[config.mk]
export PLATFORM = asap7
export DESIGN_NAME = tetarto_meros
export DESIGN_NICKNAME = d
export VERILOG_FILES = /design/src/rtl/tetarto_meros.sv
export SDC_FILE = /design/constraint.sdc
export NUM_CORES = 1
export LEC_CHECK = 0
export BUFFER_PORTS_ARGS = -buffer_cell BUFx2_ASAP7_75t_R
export CORE_AREA = 1 1 7.5 7.7
export CORNER = WC
export CTS_BUF_LIST = BUFx8_ASAP7_75t_R
export DETAILED_ROUTE_END_ITERATION = 12
export DIE_AREA = 0 0 8.5 8.7
export MAX_ROUTING_LAYER = M5
export PLACE_DENSITY = 0.7
export SLEW_MARGIN = 20
export SYNTH_ARGS = -nofsm -noshare
export SYNTH_HDL_FRONTEND = slang
export SYNTH_SLANG_ARGS = --single-unit
[constraint.sdc]
# times in ps, capacitances in fF
create_clock -name clk -period 960 [get_ports clk]
set_input_delay 240 -clock clk [delete_from_list [all_inputs] [get_ports clk]]
set_output_delay 240 -clock clk [all_outputs]
set_load 2 [all_outputs]
[src/rtl/tetarto_meros.sv]
// Scrolling 4-digit multiplexed 7-segment driver for the hex message "0123456789AbCdEF".
// Optional macro ANTIGHOST_EN blanks all anodes and segments for the first clock of each digit slot.
module tetarto_meros #(
  parameter int DIGIT_CYCLES = 16,
  parameter int SHIFT_CYCLES = 1024
) (
  input  logic reset,
  input  logic clk,
  output logic an3,
  output logic an2,
  output logic an1,
  output logic an0,
  output logic a,
  output logic b,
  output logic c,
  output logic d,
  output logic e,
  output logic f,
  output logic g,
  output logic dp
);

  localparam int DW = (DIGIT_CYCLES > 1) ? $clog2(DIGIT_CYCLES) : 1;
  localparam int SW = (SHIFT_CYCLES > 1) ? $clog2(SHIFT_CYCLES) : 1;
  localparam logic [DW-1:0] DIV_LAST   = DW'(DIGIT_CYCLES - 1);
  localparam logic [SW-1:0] SHIFT_LAST = SW'(SHIFT_CYCLES - 1);

  logic [DW-1:0] div_cnt_reg;
  logic [1:0]    dig_reg;
  logic [SW-1:0] shift_cnt_reg;
  logic [3:0]    ptr_reg;

  logic [3:0] sym;
  logic [3:0] an_next;
  logic [6:0] seg_next;
  logic       blank;

  // The 4-bit add wraps naturally, so the window rolls from F back to 0.
  always_comb begin
    sym = ptr_reg + {2'b00, dig_reg};
    seg_next = 7'b1111111;
    case (sym)
      4'h0: seg_next = 7'b0000001;
      4'h1: seg_next = 7'b1001111;
      4'h2: seg_next = 7'b0010010;
      4'h3: seg_next = 7'b0000110;
      4'h4: seg_next = 7'b1001100;
      4'h5: seg_next = 7'b0100100;
      4'h6: seg_next = 7'b0100000;
      4'h7: seg_next = 7'b0001111;
      4'h8: seg_next = 7'b0000000;
      4'h9: seg_next = 7'b0000100;
      4'hA: seg_next = 7'b0001000;
      4'hB: seg_next = 7'b1100000;
      4'hC: seg_next = 7'b0110001;
      4'hD: seg_next = 7'b1000010;
      4'hE: seg_next = 7'b0110000;
      default: seg_next = 7'b0111000;
    endcase
    an_next = ~(4'b1000 >> dig_reg);
`ifdef ANTIGHOST_EN
    blank = (div_cnt_reg == '0);
`else
    blank = 1'b0;
`endif
    if (blank) begin
      an_next  = 4'b1111;
      seg_next = 7'b1111111;
    end
  end

  always_ff @(posedge clk or posedge reset) begin
    if (reset) begin
      div_cnt_reg   <= '0;
      dig_reg       <= 2'd0;
      shift_cnt_reg <= '0;
      ptr_reg       <= 4'd0;
      {an3, an2, an1, an0}     <= 4'b1111;
      {a, b, c, d, e, f, g}    <= 7'b1111111;
      dp                       <= 1'b1;
    end else begin
      if (div_cnt_reg == DIV_LAST) begin
        div_cnt_reg <= '0;
        dig_reg     <= dig_reg + 2'd1;
      end else begin
        div_cnt_reg <= div_cnt_reg + DW'(1);
      end
      // Scroll timing runs independently of digit multiplexing.
      if (shift_cnt_reg == SHIFT_LAST) begin
        shift_cnt_reg <= '0;
        ptr_reg       <= ptr_reg + 4'd1;
      end else begin
        shift_cnt_reg <= shift_cnt_reg + SW'(1);
      end
      {an3, an2, an1, an0}  <= an_next;
      {a, b, c, d, e, f, g} <= seg_next;
      dp                    <= 1'b1;
    end
  end

endmodule

==> flow_metrics.env, run 1 <==
export IMPL_max_stage_delay_ps=157
export IMPL_coreArea_um2=41.6
export IMPL_grt_pass1_vias=1171
export IMPL_crit_chain="NOR2x1 > FAx1 > BUFx2 > BUFx2 > OA21x2 > AO221x1 > AOI21x1"
export IMPL_syn_area_per_cell_um2=0.167
export IMPL_fin_nets=180
export IMPL_num_rows=24
export IMPL_relSlewSlack_pct=29.9
export IMPL_startpoint="dig_reg[0]$_DFFE_PP0P_"
export IMPL_diodes=0
export IMPL_wl_m3_um=167
export IMPL_die_h_um=8.70
export IMPL_io_buffers=12
export IMPL_cpMostUsedCell="BUFx2"
export IMPL_yosysTopAreaCell="DFFASRHQNx1"
export IMPL_synthCells=131
export IMPL_hold_viol=0
export IMPL_yosysSeqAreaShare_pct=53.6
export IMPL_cts_sinks=31
export IMPL_h_tree_depth=2
export IMPL_holdWs_ps=88.4
export IMPL_synth_top_cell_area_share_pct=53.6
export IMPL_crit_required_ps=994
export IMPL_gr_total_overflow=0
export IMPL_fin_area_um2=26.2
export IMPL_dp_hpwl_um=226
export IMPL_drive_above_1_share_pct=30.1
export IMPL_power_density_nw_per_um2=1710
export IMPL_syn2layout_area_growth_pct=19.5
export IMPL_syn_area_um2=21.9
export IMPL_instances_no_fill=224
export IMPL_power_leakage_nw=291
export IMPL_fin_skew_ps=2.34
export IMPL_place_congestion=0.503
export IMPL_drv_cap=0
export IMPL_grt_max_degree=32
export IMPL_layout_min_cycle_time_ps=575
export IMPL_finalSetupViolCount=0
export IMPL_m2Wirelength_um=100
export IMPL_hp_class="flip-flop to flip-flop"
export IMPL_cts_resized=0
export IMPL_hold_buffers=0
export IMPL_max_slew_worst_pin_slew_ps=224
export IMPL_boundaryPins=14
export IMPL_place_area_um2=25.1
export IMPL_die_w_um=8.50
export IMPL_place_inst=216
export IMPL_routed_wl_um=305
export IMPL_setup_tns_ps=0
export IMPL_drtIter0Drc=32
export IMPL_hp_start="div_cnt_reg[0]$_DFF_PP0_"
export IMPL_critPathArrivalTime_ps=609
export IMPL_clk_pin_slew_ps=19
export IMPL_vias_per_cell=5.60
export IMPL_insertion_delay_ps=65
export IMPL_ctsLongestPathBuffers=2
export IMPL_largest_reg_flops=10
export IMPL_route_m4_wl_um=29
export IMPL_cpMaxStageDelayCell="FAx1"
export IMPL_worst_setup_path_start_kind="flip-flop"
export IMPL_ys_warn_count=1
export IMPL_die_area_um2=74.0
export IMPL_floorplan_initialDensity_pct=52.7
export IMPL_rsz0062_at_grt="no"
export IMPL_root_buffer="BUFx8"
export IMPL_drcViolationCount=0
export IMPL_cts_setup_buffers=0
export IMPL_synth_seq_cells=31
export IMPL_outcome="finished, final reports clean"
export IMPL_finalMaxSlewViolations=0
export IMPL_timing_fmax_mhz=1740
export IMPL_yosys_top_cells_area="DFFASRHQNx1 54%, XOR2x2 8.0%, XNOR2x2 6.6%, AND2x2 3.2%, INVx1 3.2%"
export IMPL_ys_types=25
export IMPL_critPathKind="flip-flop to flip-flop"
export IMPL_drtAntennaViolNets=0
export IMPL_num_fill_cells=209
export IMPL_dr_pass1_iters=3
export IMPL_cts_tree="done"
export IMPL_ir_worst_vdd_v=0.000492
export IMPL_wl_per_cell_um=1.36
export IMPL_grt_pass1_wl_um=510
export IMPL_finalCritPeriodShare_pct=59.9
export IMPL_endpoint_kind="flip-flop"
export IMPL_numCtsBuffers=5
export IMPL_worstPathMaxFanout=9
export IMPL_timing_rr_start="dig_reg[0]$_DFFE_PP0P_"
export IMPL_grtUsageTotal_pct=7.26
export IMPL_num_vias=1255
[metrics by stage]
step	worst slack (ps)	total power [mW]	util, %
CTS	400	0.0450	62.6
floorplan	458	0.0217	-
finish	385	0.0448	62.9
global placement	424	0.0218	60.4
detailed placement	401	0.0218	60.4
global route	361	0.0460	62.9
[synthesized netlist by cell type]
cell type / n
DFFASRHQNx1: 31
INVx1: 16
XOR2x2: 11
XNOR2x2: 9
AND2x2: 8
BUFx2: 6
OR3x1: 6
AO21x1: 5
OAI21x1: 5
AND3x1: 4
NAND2x1: 4
NOR2x1: 4
OR4x1: 4
AO32x1: 3
OR2x2: 3
AND4x1: 2
AO221x1: 2
AO22x1: 1
AOI21x1: 1
FAx1: 1
MAJx2: 1
OA21x2: 1
OR5x1: 1
TIEHIx1: 1
XNOR2x1: 1
[routing by layer]
layer	track usage (%)	vias to the layer above	part of all wire [%]
M6	-	0	0
M1	-	479	-
M2	10.7	704	33
M3	11.2	58	55
M7	-	-	0
M4	3.09	14	9.5
M5	2.32	0	2.3
[power breakdown]
| part | total (mW) | switching (mW) | internal [mW] |
|---|---|---|---|
| logic | 0.00157 | 0.00131 | 0.0000547 |
| clock network | 0.0233 | 0.00930 | 0.0140 |
| registers | 0.0199 | 0 | 0.0198 |
| total | 0.0448 | 0.0106 | 0.0339 |
[layout by cell type, fill, tap and decap left out]
master,instances
DFFASRHQNx1,31
MAJx2,1
INVx2,1
XOR2x2,11
AO22x1,1
AND2x2,8
AND3x1,4
TIEHIx1,32
AO32x1,3
OAI21x1,5
OR2x2,3
FAx1,1
INVx1,16
XNOR2x2,9
NOR2x1,4
OR4x1,4
OR5x1,1
OA21x2,1
AO221x1,2
AO21x1,5
OR3x1,6
AOI21x1,1
BUFx8,5
AND4x1,2
NAND2x1,4
XNOR2x1,1
BUFx2,14
[final timing paths]
path                                                  to  slack (ps)  cells after the start
worst max-delay path                         b$_DFF_PP1_         385                      7
worst min-delay path            div_cnt_reg[0]$_DFF_PP0_          88                      0
min in group asynchronous       div_cnt_reg[1]$_DFF_PP0_         231                      2
worst max register to register               b$_DFF_PP1_         385                      7
worst min register to register  div_cnt_reg[0]$_DFF_PP0_          88                      0
max in group asynchronous                    b$_DFF_PP1_         627                      2
[critical path, delay by kind of cell (launching register included)]
kind | cells | cell delay [ps]
and+or+nand+nor | 1 | 48
DFF | 1 | 136
adders and majority gates | 1 | 157
buffers and inverters | 2 | 95
AOI/OAI and AO/OA | 3 | 106
[logic make-up (layout without fill, tap and decap cells)]
| group | after synthesis | after routing | share of synthesized area [%] |
|---|---|---|---|
| other | 1 | 32 | 0.199 |
| buffers and inverters | 22 | 36 | 5.19 |
| xor gates and xnor gates | 21 | 21 | 15.4 |
| and+or+nand+nor | 36 | 36 | 14.9 |
| adders and majority gates | 2 | 2 | 1.53 |
| DFF | 31 | 31 | 53.6 |
| AOI/OAI and AO/OA | 18 | 18 | 9.18 |
[layout make-up]
class / count / area (um^2) / area share (%)
Clock buffer: 5 / 0.875 / 3.34
Clock inverter: 1 / 0.0437 / 0.167
Inverter: 16 / 0.714 / 2.73
Multi-Input combinational cell: 77 / 9.00 / 34.3
Sequential cell: 31 / 11.8 / 44.9
Tap cell: 48 / 1.40 / 5.34
Tie cell: 32 / 1.40 / 5.34
Timing Repair Buffer: 14 / 1.02 / 3.90
(Power assumes the default switching activity.)
==> run 2, diff against run 1 <==
==> constraint.sdc (replaced) <==
# times in ps, capacitances in fF
create_clock -name clk -period 600 [get_ports clk]
set_input_delay 150 -clock clk [delete_from_list [all_inputs] [get_ports clk]]
set_output_delay 150 -clock clk [all_outputs]
set_load 2 [all_outputs]
==> flow_metrics.env, run 2 (same netlist as run 1, synthesis figures left out) <==
export IMPL_outcome="finished, final reports clean"
export IMPL_relSlewSlack_pct=29.7
export IMPL_rsz0062_at_grt="no"
export IMPL_hold_buffers=0
export IMPL_finalCritPeriodShare_pct=92.3
export IMPL_timing_fmax_mhz=1810
export IMPL_die_w_um=8.50
export IMPL_cts_resized=0
export IMPL_drcViolationCount=0
export IMPL_cpMaxStageDelayCell="FAx1"
export IMPL_r2r_cells=7
export IMPL_clk_pin_slew_ps=20
export IMPL_m2Wirelength_um=101
export IMPL_p_sw_uw=17.9
export IMPL_wl_m3_um=156
export IMPL_die_h_um=8.70
export IMPL_fin_nets=181
export IMPL_drtAntennaViolNets=0
export IMPL_rr_endpoint="b$_DFF_PP1_"
export IMPL_max_stage_delay_ps=163
export IMPL_place_congestion=0.505
export IMPL_setup_tns_ps=0
export IMPL_intPower_uw=62.8
export IMPL_min_to="div_cnt_reg[0]$_DFF_PP0_"
export IMPL_drive_above_1_share_pct=31.3
export IMPL_h_tree_depth=2
export IMPL_ctsLongestPathBuffers=2
export IMPL_hp_start="div_cnt_reg[0]$_DFF_PP0_"
export IMPL_power_density_nw_per_um2=3040
export IMPL_r2r_slack_ps=46
export IMPL_drtIter0Drc=15
export IMPL_layout_min_cycle_time_ps=554
export IMPL_syn2layout_area_growth_pct=21.4
export IMPL_final_common_cell="TIEHIx1"
export IMPL_coreArea_um2=41.6
export IMPL_critPathArrivalTime_ps=589
export IMPL_floorplan_initialDensity_pct=52.7
export IMPL_crit_required_ps=636
export IMPL_hp_class="flip-flop to flip-flop"
export IMPL_final_cell_mix="32 x TIEHIx1, 31 x DFFASRHQNx1, 16 x INVx1"
export IMPL_cpMostUsedCell="BUFx2"
export IMPL_finalSetupViolCount=0
export IMPL_grtUsageTotal_pct=7.03
export IMPL_hold_depth=0
export IMPL_seq_power_share_pct=39.2
export IMPL_boundaryPins=14
export IMPL_cp_top_family="adder cells"
export IMPL_switching_share_pct=22.1
export IMPL_insertion_delay_ps=66
export IMPL_multiInputGateArea_um2=9.00
export IMPL_dr_pass1_iters=3
export IMPL_clockPowerShare_pct=57.8
export IMPL_routed_top_layer="M5"
export IMPL_regArea_um2=11.8
export IMPL_num_fill_cells=231
export IMPL_wl_per_cell_um=1.27
export IMPL_drv_cap=0
export IMPL_routed_wl_um=288
export IMPL_largest_reg_flops=10
export IMPL_hold_viol=0
export IMPL_num_vias=1240
export IMPL_io_buffers=12
export IMPL_numCtsBuffers=5
export IMPL_grt_pass1_vias=1174
export IMPL_endpoint_kind="flip-flop"
export IMPL_timing_rr_start="dig_reg[1]$_DFFE_PP0P_"
export IMPL_worstPathMaxFanout=5
export IMPL_diodes=0
export IMPL_critPathKind="flip-flop to flip-flop"
export IMPL_ir_worst_vdd_v=0.000834
export IMPL_fin_skew_ps=2.86
export IMPL_dp_hpwl_um=219
export IMPL_finalMaxSlewViolations=0
export IMPL_crit_chain="INVx1 > FAx1 > BUFx2 > BUFx2 > AO22x1 > AO221x1 > AOI21x1"
export IMPL_grt_pass1_wl_um=498
export IMPL_vias_per_cell=5.46
export IMPL_cts_sinks=31
export IMPL_combPwrFrac_pct=2.9
export IMPL_power_leakage_nw=300
export IMPL_die_area_um2=74.0
export IMPL_num_rows=24
export IMPL_grt_max_degree=32
export IMPL_holdWs_ps=86.6
export IMPL_route_m4_wl_um=21
export IMPL_root_buffer="BUFx8"
export IMPL_gr_total_overflow=0
export IMPL_path_buf_inv=3
export IMPL_worst_setup_path_start_kind="flip-flop"
export IMPL_cts_setup_buffers=0
export IMPL_cts_tree="done"
export IMPL_max_slew_worst_pin_slew_ps=225
run 2: cell types whose count changed in the layout (fill, tap and decap cells not counted), sizes merged:
| cell | delta |
|---|---|
| BUF | +3 |
run 2: final cells by class:
type / instances / share of cell area, %
tie: 32 / 5.26
inverter: 16 / 2.68
sequential: 31 / 44.1
tap: 48 / 5.26
clock buffer: 7 / 4.60
timing repair buffer: 15 / 4.11
multi-input combinational: 77 / 33.8
clock inverter: 1 / 0.164
run 2: routing by layer:
layer	global-route usage, %	vias to the layer above
M5	2.90	0
M4	2.21	12
M3	10.9	49
M7	-	-
M1	-	483
M6	-	0
M2	10.5	696
run 2: through the flow:
stage	std cells	worst slack (ps)	power (mW)	util [%]	instance area, um^2
2_1_floorplan	162	98.1	0.0346	-	23.3
3_3_place_gp	217	70.0	0.0348	60.5	25.2
3_5_place_dp	217	51.9	0.0348	60.5	25.2
4_1_cts	225	54.5	0.0816	63.6	26.5
5_1_grt	227	21.7	0.0833	63.9	26.6
6_report	227	46.2	0.0810	63.9	26.6
run 2: worst max path at each step:
stage / to / startpoint / depth (start not counted) / slack, ps
final: b$_DFF_PP1_ / dig_reg[1]$_DFFE_PP0P_ / 7 / 46
after global routing: b$_DFF_PP1_ / dig_reg[1]$_DFFE_PP0P_ / 7 / 22
after CTS: b$_DFF_PP1_ / dig_reg[1]$_DFFE_PP0P_ / 5 / 55
after detailed placement: b$_DFF_PP1_ / dig_reg[1]$_DFFE_PP0P_ / 5 / 52
after global placement: b$_DFF_PP1_ / dig_reg[1]$_DFFE_PP0P_ / 5 / 70
after floorplan: b$_DFF_PP1_ / dig_reg[1]$_DFFE_PP0P_ / 5 / 98
run 2: power groups by stage:
stage | combinational, mW | clock, mW | sequential (mW)
3_3_place_gp | 0.00231 | 0 | 0.0325
5_1_grt | 0.00259 | 0.0489 | 0.0318
2_1_floorplan | 0.00213 | 0 | 0.0325
6_report | 0.00237 | 0.0468 | 0.0318
3_5_place_dp | 0.00232 | 0 | 0.0325
4_1_cts | 0.00232 | 0.0475 | 0.0318
==> run 3, diff against run 2 <==
--- a/config.mk
+++ b/config.mk
@@ -5,14 +5,16 @@
 export SDC_FILE = /design/constraint.sdc
 export NUM_CORES = 1
 export LEC_CHECK = 0
+export ABC_AREA = 1
 export BUFFER_PORTS_ARGS = -buffer_cell BUFx2_ASAP7_75t_R
-export CORE_AREA = 1 1 7.5 7.7
+export CORE_AREA = 1 1 8 8.2
 export CORNER = WC
 export CTS_BUF_LIST = BUFx8_ASAP7_75t_R
 export DETAILED_ROUTE_END_ITERATION = 12
-export DIE_AREA = 0 0 8.5 8.7
+export DIE_AREA = 0 0 9 9.2
 export MAX_ROUTING_LAYER = M5
-export PLACE_DENSITY = 0.7
+export PLACE_DENSITY = 0.71
+export SETUP_SLACK_MARGIN = 20.0
 export SLEW_MARGIN = 20
 export SYNTH_ARGS = -nofsm -noshare
 export SYNTH_HDL_FRONTEND = slang
==> flow_metrics.env, run 3 <==
export IMPL_crit_chain="INVx2 > FAx1 > INVx1 > NOR2x1 > OR3x1 > NAND2x2"
export IMPL_worstPathMaxFanout=5
export IMPL_coreArea_um2=48.9
export IMPL_outcome="finished, final reports clean"
export IMPL_cts_tree="done"
export IMPL_finalCritPeriodShare_pct=88.5
export IMPL_finalSetupViolCount=0
export IMPL_setup_tns_ps=0
export IMPL_synth_compound_area_share_pct=8.46
export IMPL_vias_per_cell=5.10
export IMPL_diodes=0
export IMPL_root_buffer="BUFx8"
export IMPL_finalMaxSlewViolations=0
export IMPL_drive_above_1_share_pct=26.9
export IMPL_synth_ff_type="DFFASRHQNx1"
export IMPL_ys_warn_count=1
export IMPL_synth_comb_area_leader="simple AND/OR/NAND/NOR gates"
export IMPL_yosysSeqAreaShare_pct=45.4
export IMPL_num_vias=1368
export IMPL_synthSimpleGateAreaFrac_pct=24.0
export IMPL_gr_total_overflow=0
export IMPL_num_fill_cells=250
export IMPL_synth_xor_area_share_pct=13.2
export IMPL_boundaryPins=14
export IMPL_insertion_delay_ps=66
export IMPL_power_leakage_nw=330
export IMPL_yosysTopAreaCell="DFFASRHQNx1"
export IMPL_syn_area_per_cell_um2=0.155
export IMPL_h_tree_depth=2
export IMPL_ys_top_cells_by_count="31 x DFFASRHQNx1, 25 x INVx1, 21 x NOR2x1"
export IMPL_grt_max_degree=21
export IMPL_grtUsageTotal_pct=7.35
export IMPL_ir_worst_vdd_v=0.000797
export IMPL_num_rows=26
export IMPL_syn2layout_area_growth_pct=17.0
export IMPL_crit_required_ps=636
export IMPL_synthAdderAreaFrac_pct=0.789
export IMPL_dp_hpwl_um=271
export IMPL_hold_viol=0
export IMPL_endpoint_kind="flip-flop"
export IMPL_final_common_cell="TIEHIx1"
export IMPL_timing_fmax_mhz=1880
export IMPL_layout_min_cycle_time_ps=531
export IMPL_final_cell_mix="32 x TIEHIx1, 31 x DFFASRHQNx1, 24 x INVx1"
export IMPL_worst_setup_path_start_kind="flip-flop"
export IMPL_clk_pin_slew_ps=20
export IMPL_cpMaxStageDelayCell="FAx1"
export IMPL_synthCells=167
export IMPL_dr_pass1_iters=2
export IMPL_path_buf_inv=2
export IMPL_numCtsBuffers=5
export IMPL_fin_nets=218
export IMPL_cts_sinks=31
export IMPL_wl_per_cell_um=1.24
export IMPL_holdWs_ps=83.8
export IMPL_ctsLongestPathBuffers=2
export IMPL_synth_most_common_cell="DFFASRHQNx1"
export IMPL_routed_wl_um=331
export IMPL_instances_no_fill=268
export IMPL_io_buffers=12
export IMPL_grt_pass1_vias=1351
export IMPL_power_density_nw_per_um2=2590
export IMPL_drcViolationCount=0
export IMPL_hp_class="flip-flop to flip-flop"
export IMPL_syn_area_um2=25.9
export IMPL_drtAntennaViolNets=0
export IMPL_place_congestion=0.516
export IMPL_drv_cap=0
export IMPL_hold_buffers=0
export IMPL_relSlewSlack_pct=46.2
export IMPL_cp_top_family="adder cells"
export IMPL_rsz0062_at_grt="no"
export IMPL_drtIter0Drc=6
export IMPL_die_area_um2=82.8
export IMPL_synth_seq_cells=31
export IMPL_critPathKind="flip-flop to flip-flop"
export IMPL_max_slew_worst_pin_slew_ps=172
export IMPL_yosys_top_cells_area="DFFASRHQNx1 45%, XOR2x2 9.9%, NOR2x1 7.1%, NAND2x1 6.4%, INVx1 4.2%"
export IMPL_critPathArrivalTime_ps=567
export IMPL_floorplan_initialDensity_pct=52.9
export IMPL_ys_types=26
export IMPL_synth_top_cell_area_share_pct=45.4
export IMPL_ys_async_sr_fraction_pct=100
export IMPL_largest_reg_flops=10
export IMPL_fin_skew_ps=2.70
export IMPL_max_stage_delay_ps=152
export IMPL_die_h_um=9.20
export IMPL_total_power_uw=78.4
export IMPL_place_inst=260
export IMPL_grt_pass1_wl_um=583
export IMPL_cts_setup_buffers=0
export IMPL_die_w_um=9
export IMPL_cts_resized=0
run 3: path summary, 6_finish.rpt:
path / start / endpoint / slack [ps] / cells after the start
worst max register to register: ptr_reg[1]$_DFFE_PP0P_ / b$_DFF_PP1_ / 69 / 6
min in group asynchronous: reset / dig_reg[1]$_DFFE_PP0P_ / 119 / 2
max in group asynchronous: reset / ptr_reg[2]$_DFFE_PP0P_ / 354 / 3
worst min register to register: div_cnt_reg[0]$_DFF_PP0_ / div_cnt_reg[0]$_DFF_PP0_ / 84 / 0
worst min-delay path: div_cnt_reg[0]$_DFF_PP0_ / div_cnt_reg[0]$_DFF_PP0_ / 84 / 0
worst max-delay path: ptr_reg[1]$_DFFE_PP0P_ / b$_DFF_PP1_ / 69 / 6
run 3: stage by stage:
stage	cell area [um^2]	worst slack, ps	util, %
2_1_floorplan	27.2	123	-
5_1_grt	30.3	43.5	61.9
3_3_place_gp	29.1	82.9	59.5
3_5_place_dp	29.1	69.9	59.5
6_report	30.3	68.7	61.9
4_1_cts	30.3	68.7	61.9
run 3: power breakdown:
part           internal, mW  leakage, nW  switching (mW)
registers            0.0317         70.3               0
logic              0.000156          238         0.00213
clock network        0.0273         21.6          0.0168
run 3: cells by family after synthesis:
logic type	count (synthesis)
adders and majority gates	1
xor gates and xnor gates	21
buffers and inverters	33
AOI/OAI and AO/OA	20
and+or+nand+nor	60
other	1
DFF	31
run 3: cell type report:
class / instances / area [um^2] / share of cell area [%]
multi-input cells: 102 / 12.0 / 39.7
flip-flops and latches: 31 / 11.8 / 38.8
well taps: 52 / 1.52 / 5.01
tie cells: 32 / 1.40 / 4.63
inverters: 27 / 1.22 / 4.05
repair buffers: 16 / 1.17 / 3.86
clock buffers: 6 / 1.05 / 3.47
clock inverters: 2 / 0.131 / 0.434
run 3: routing by layer:
metal / GRT usage [%] / wire length, um
M5: 2.18 / 11
M4: 2.81 / 20
M6: - / 0
M7: - / 0
M2: 10.7 / 113
M3: 11.8 / 186
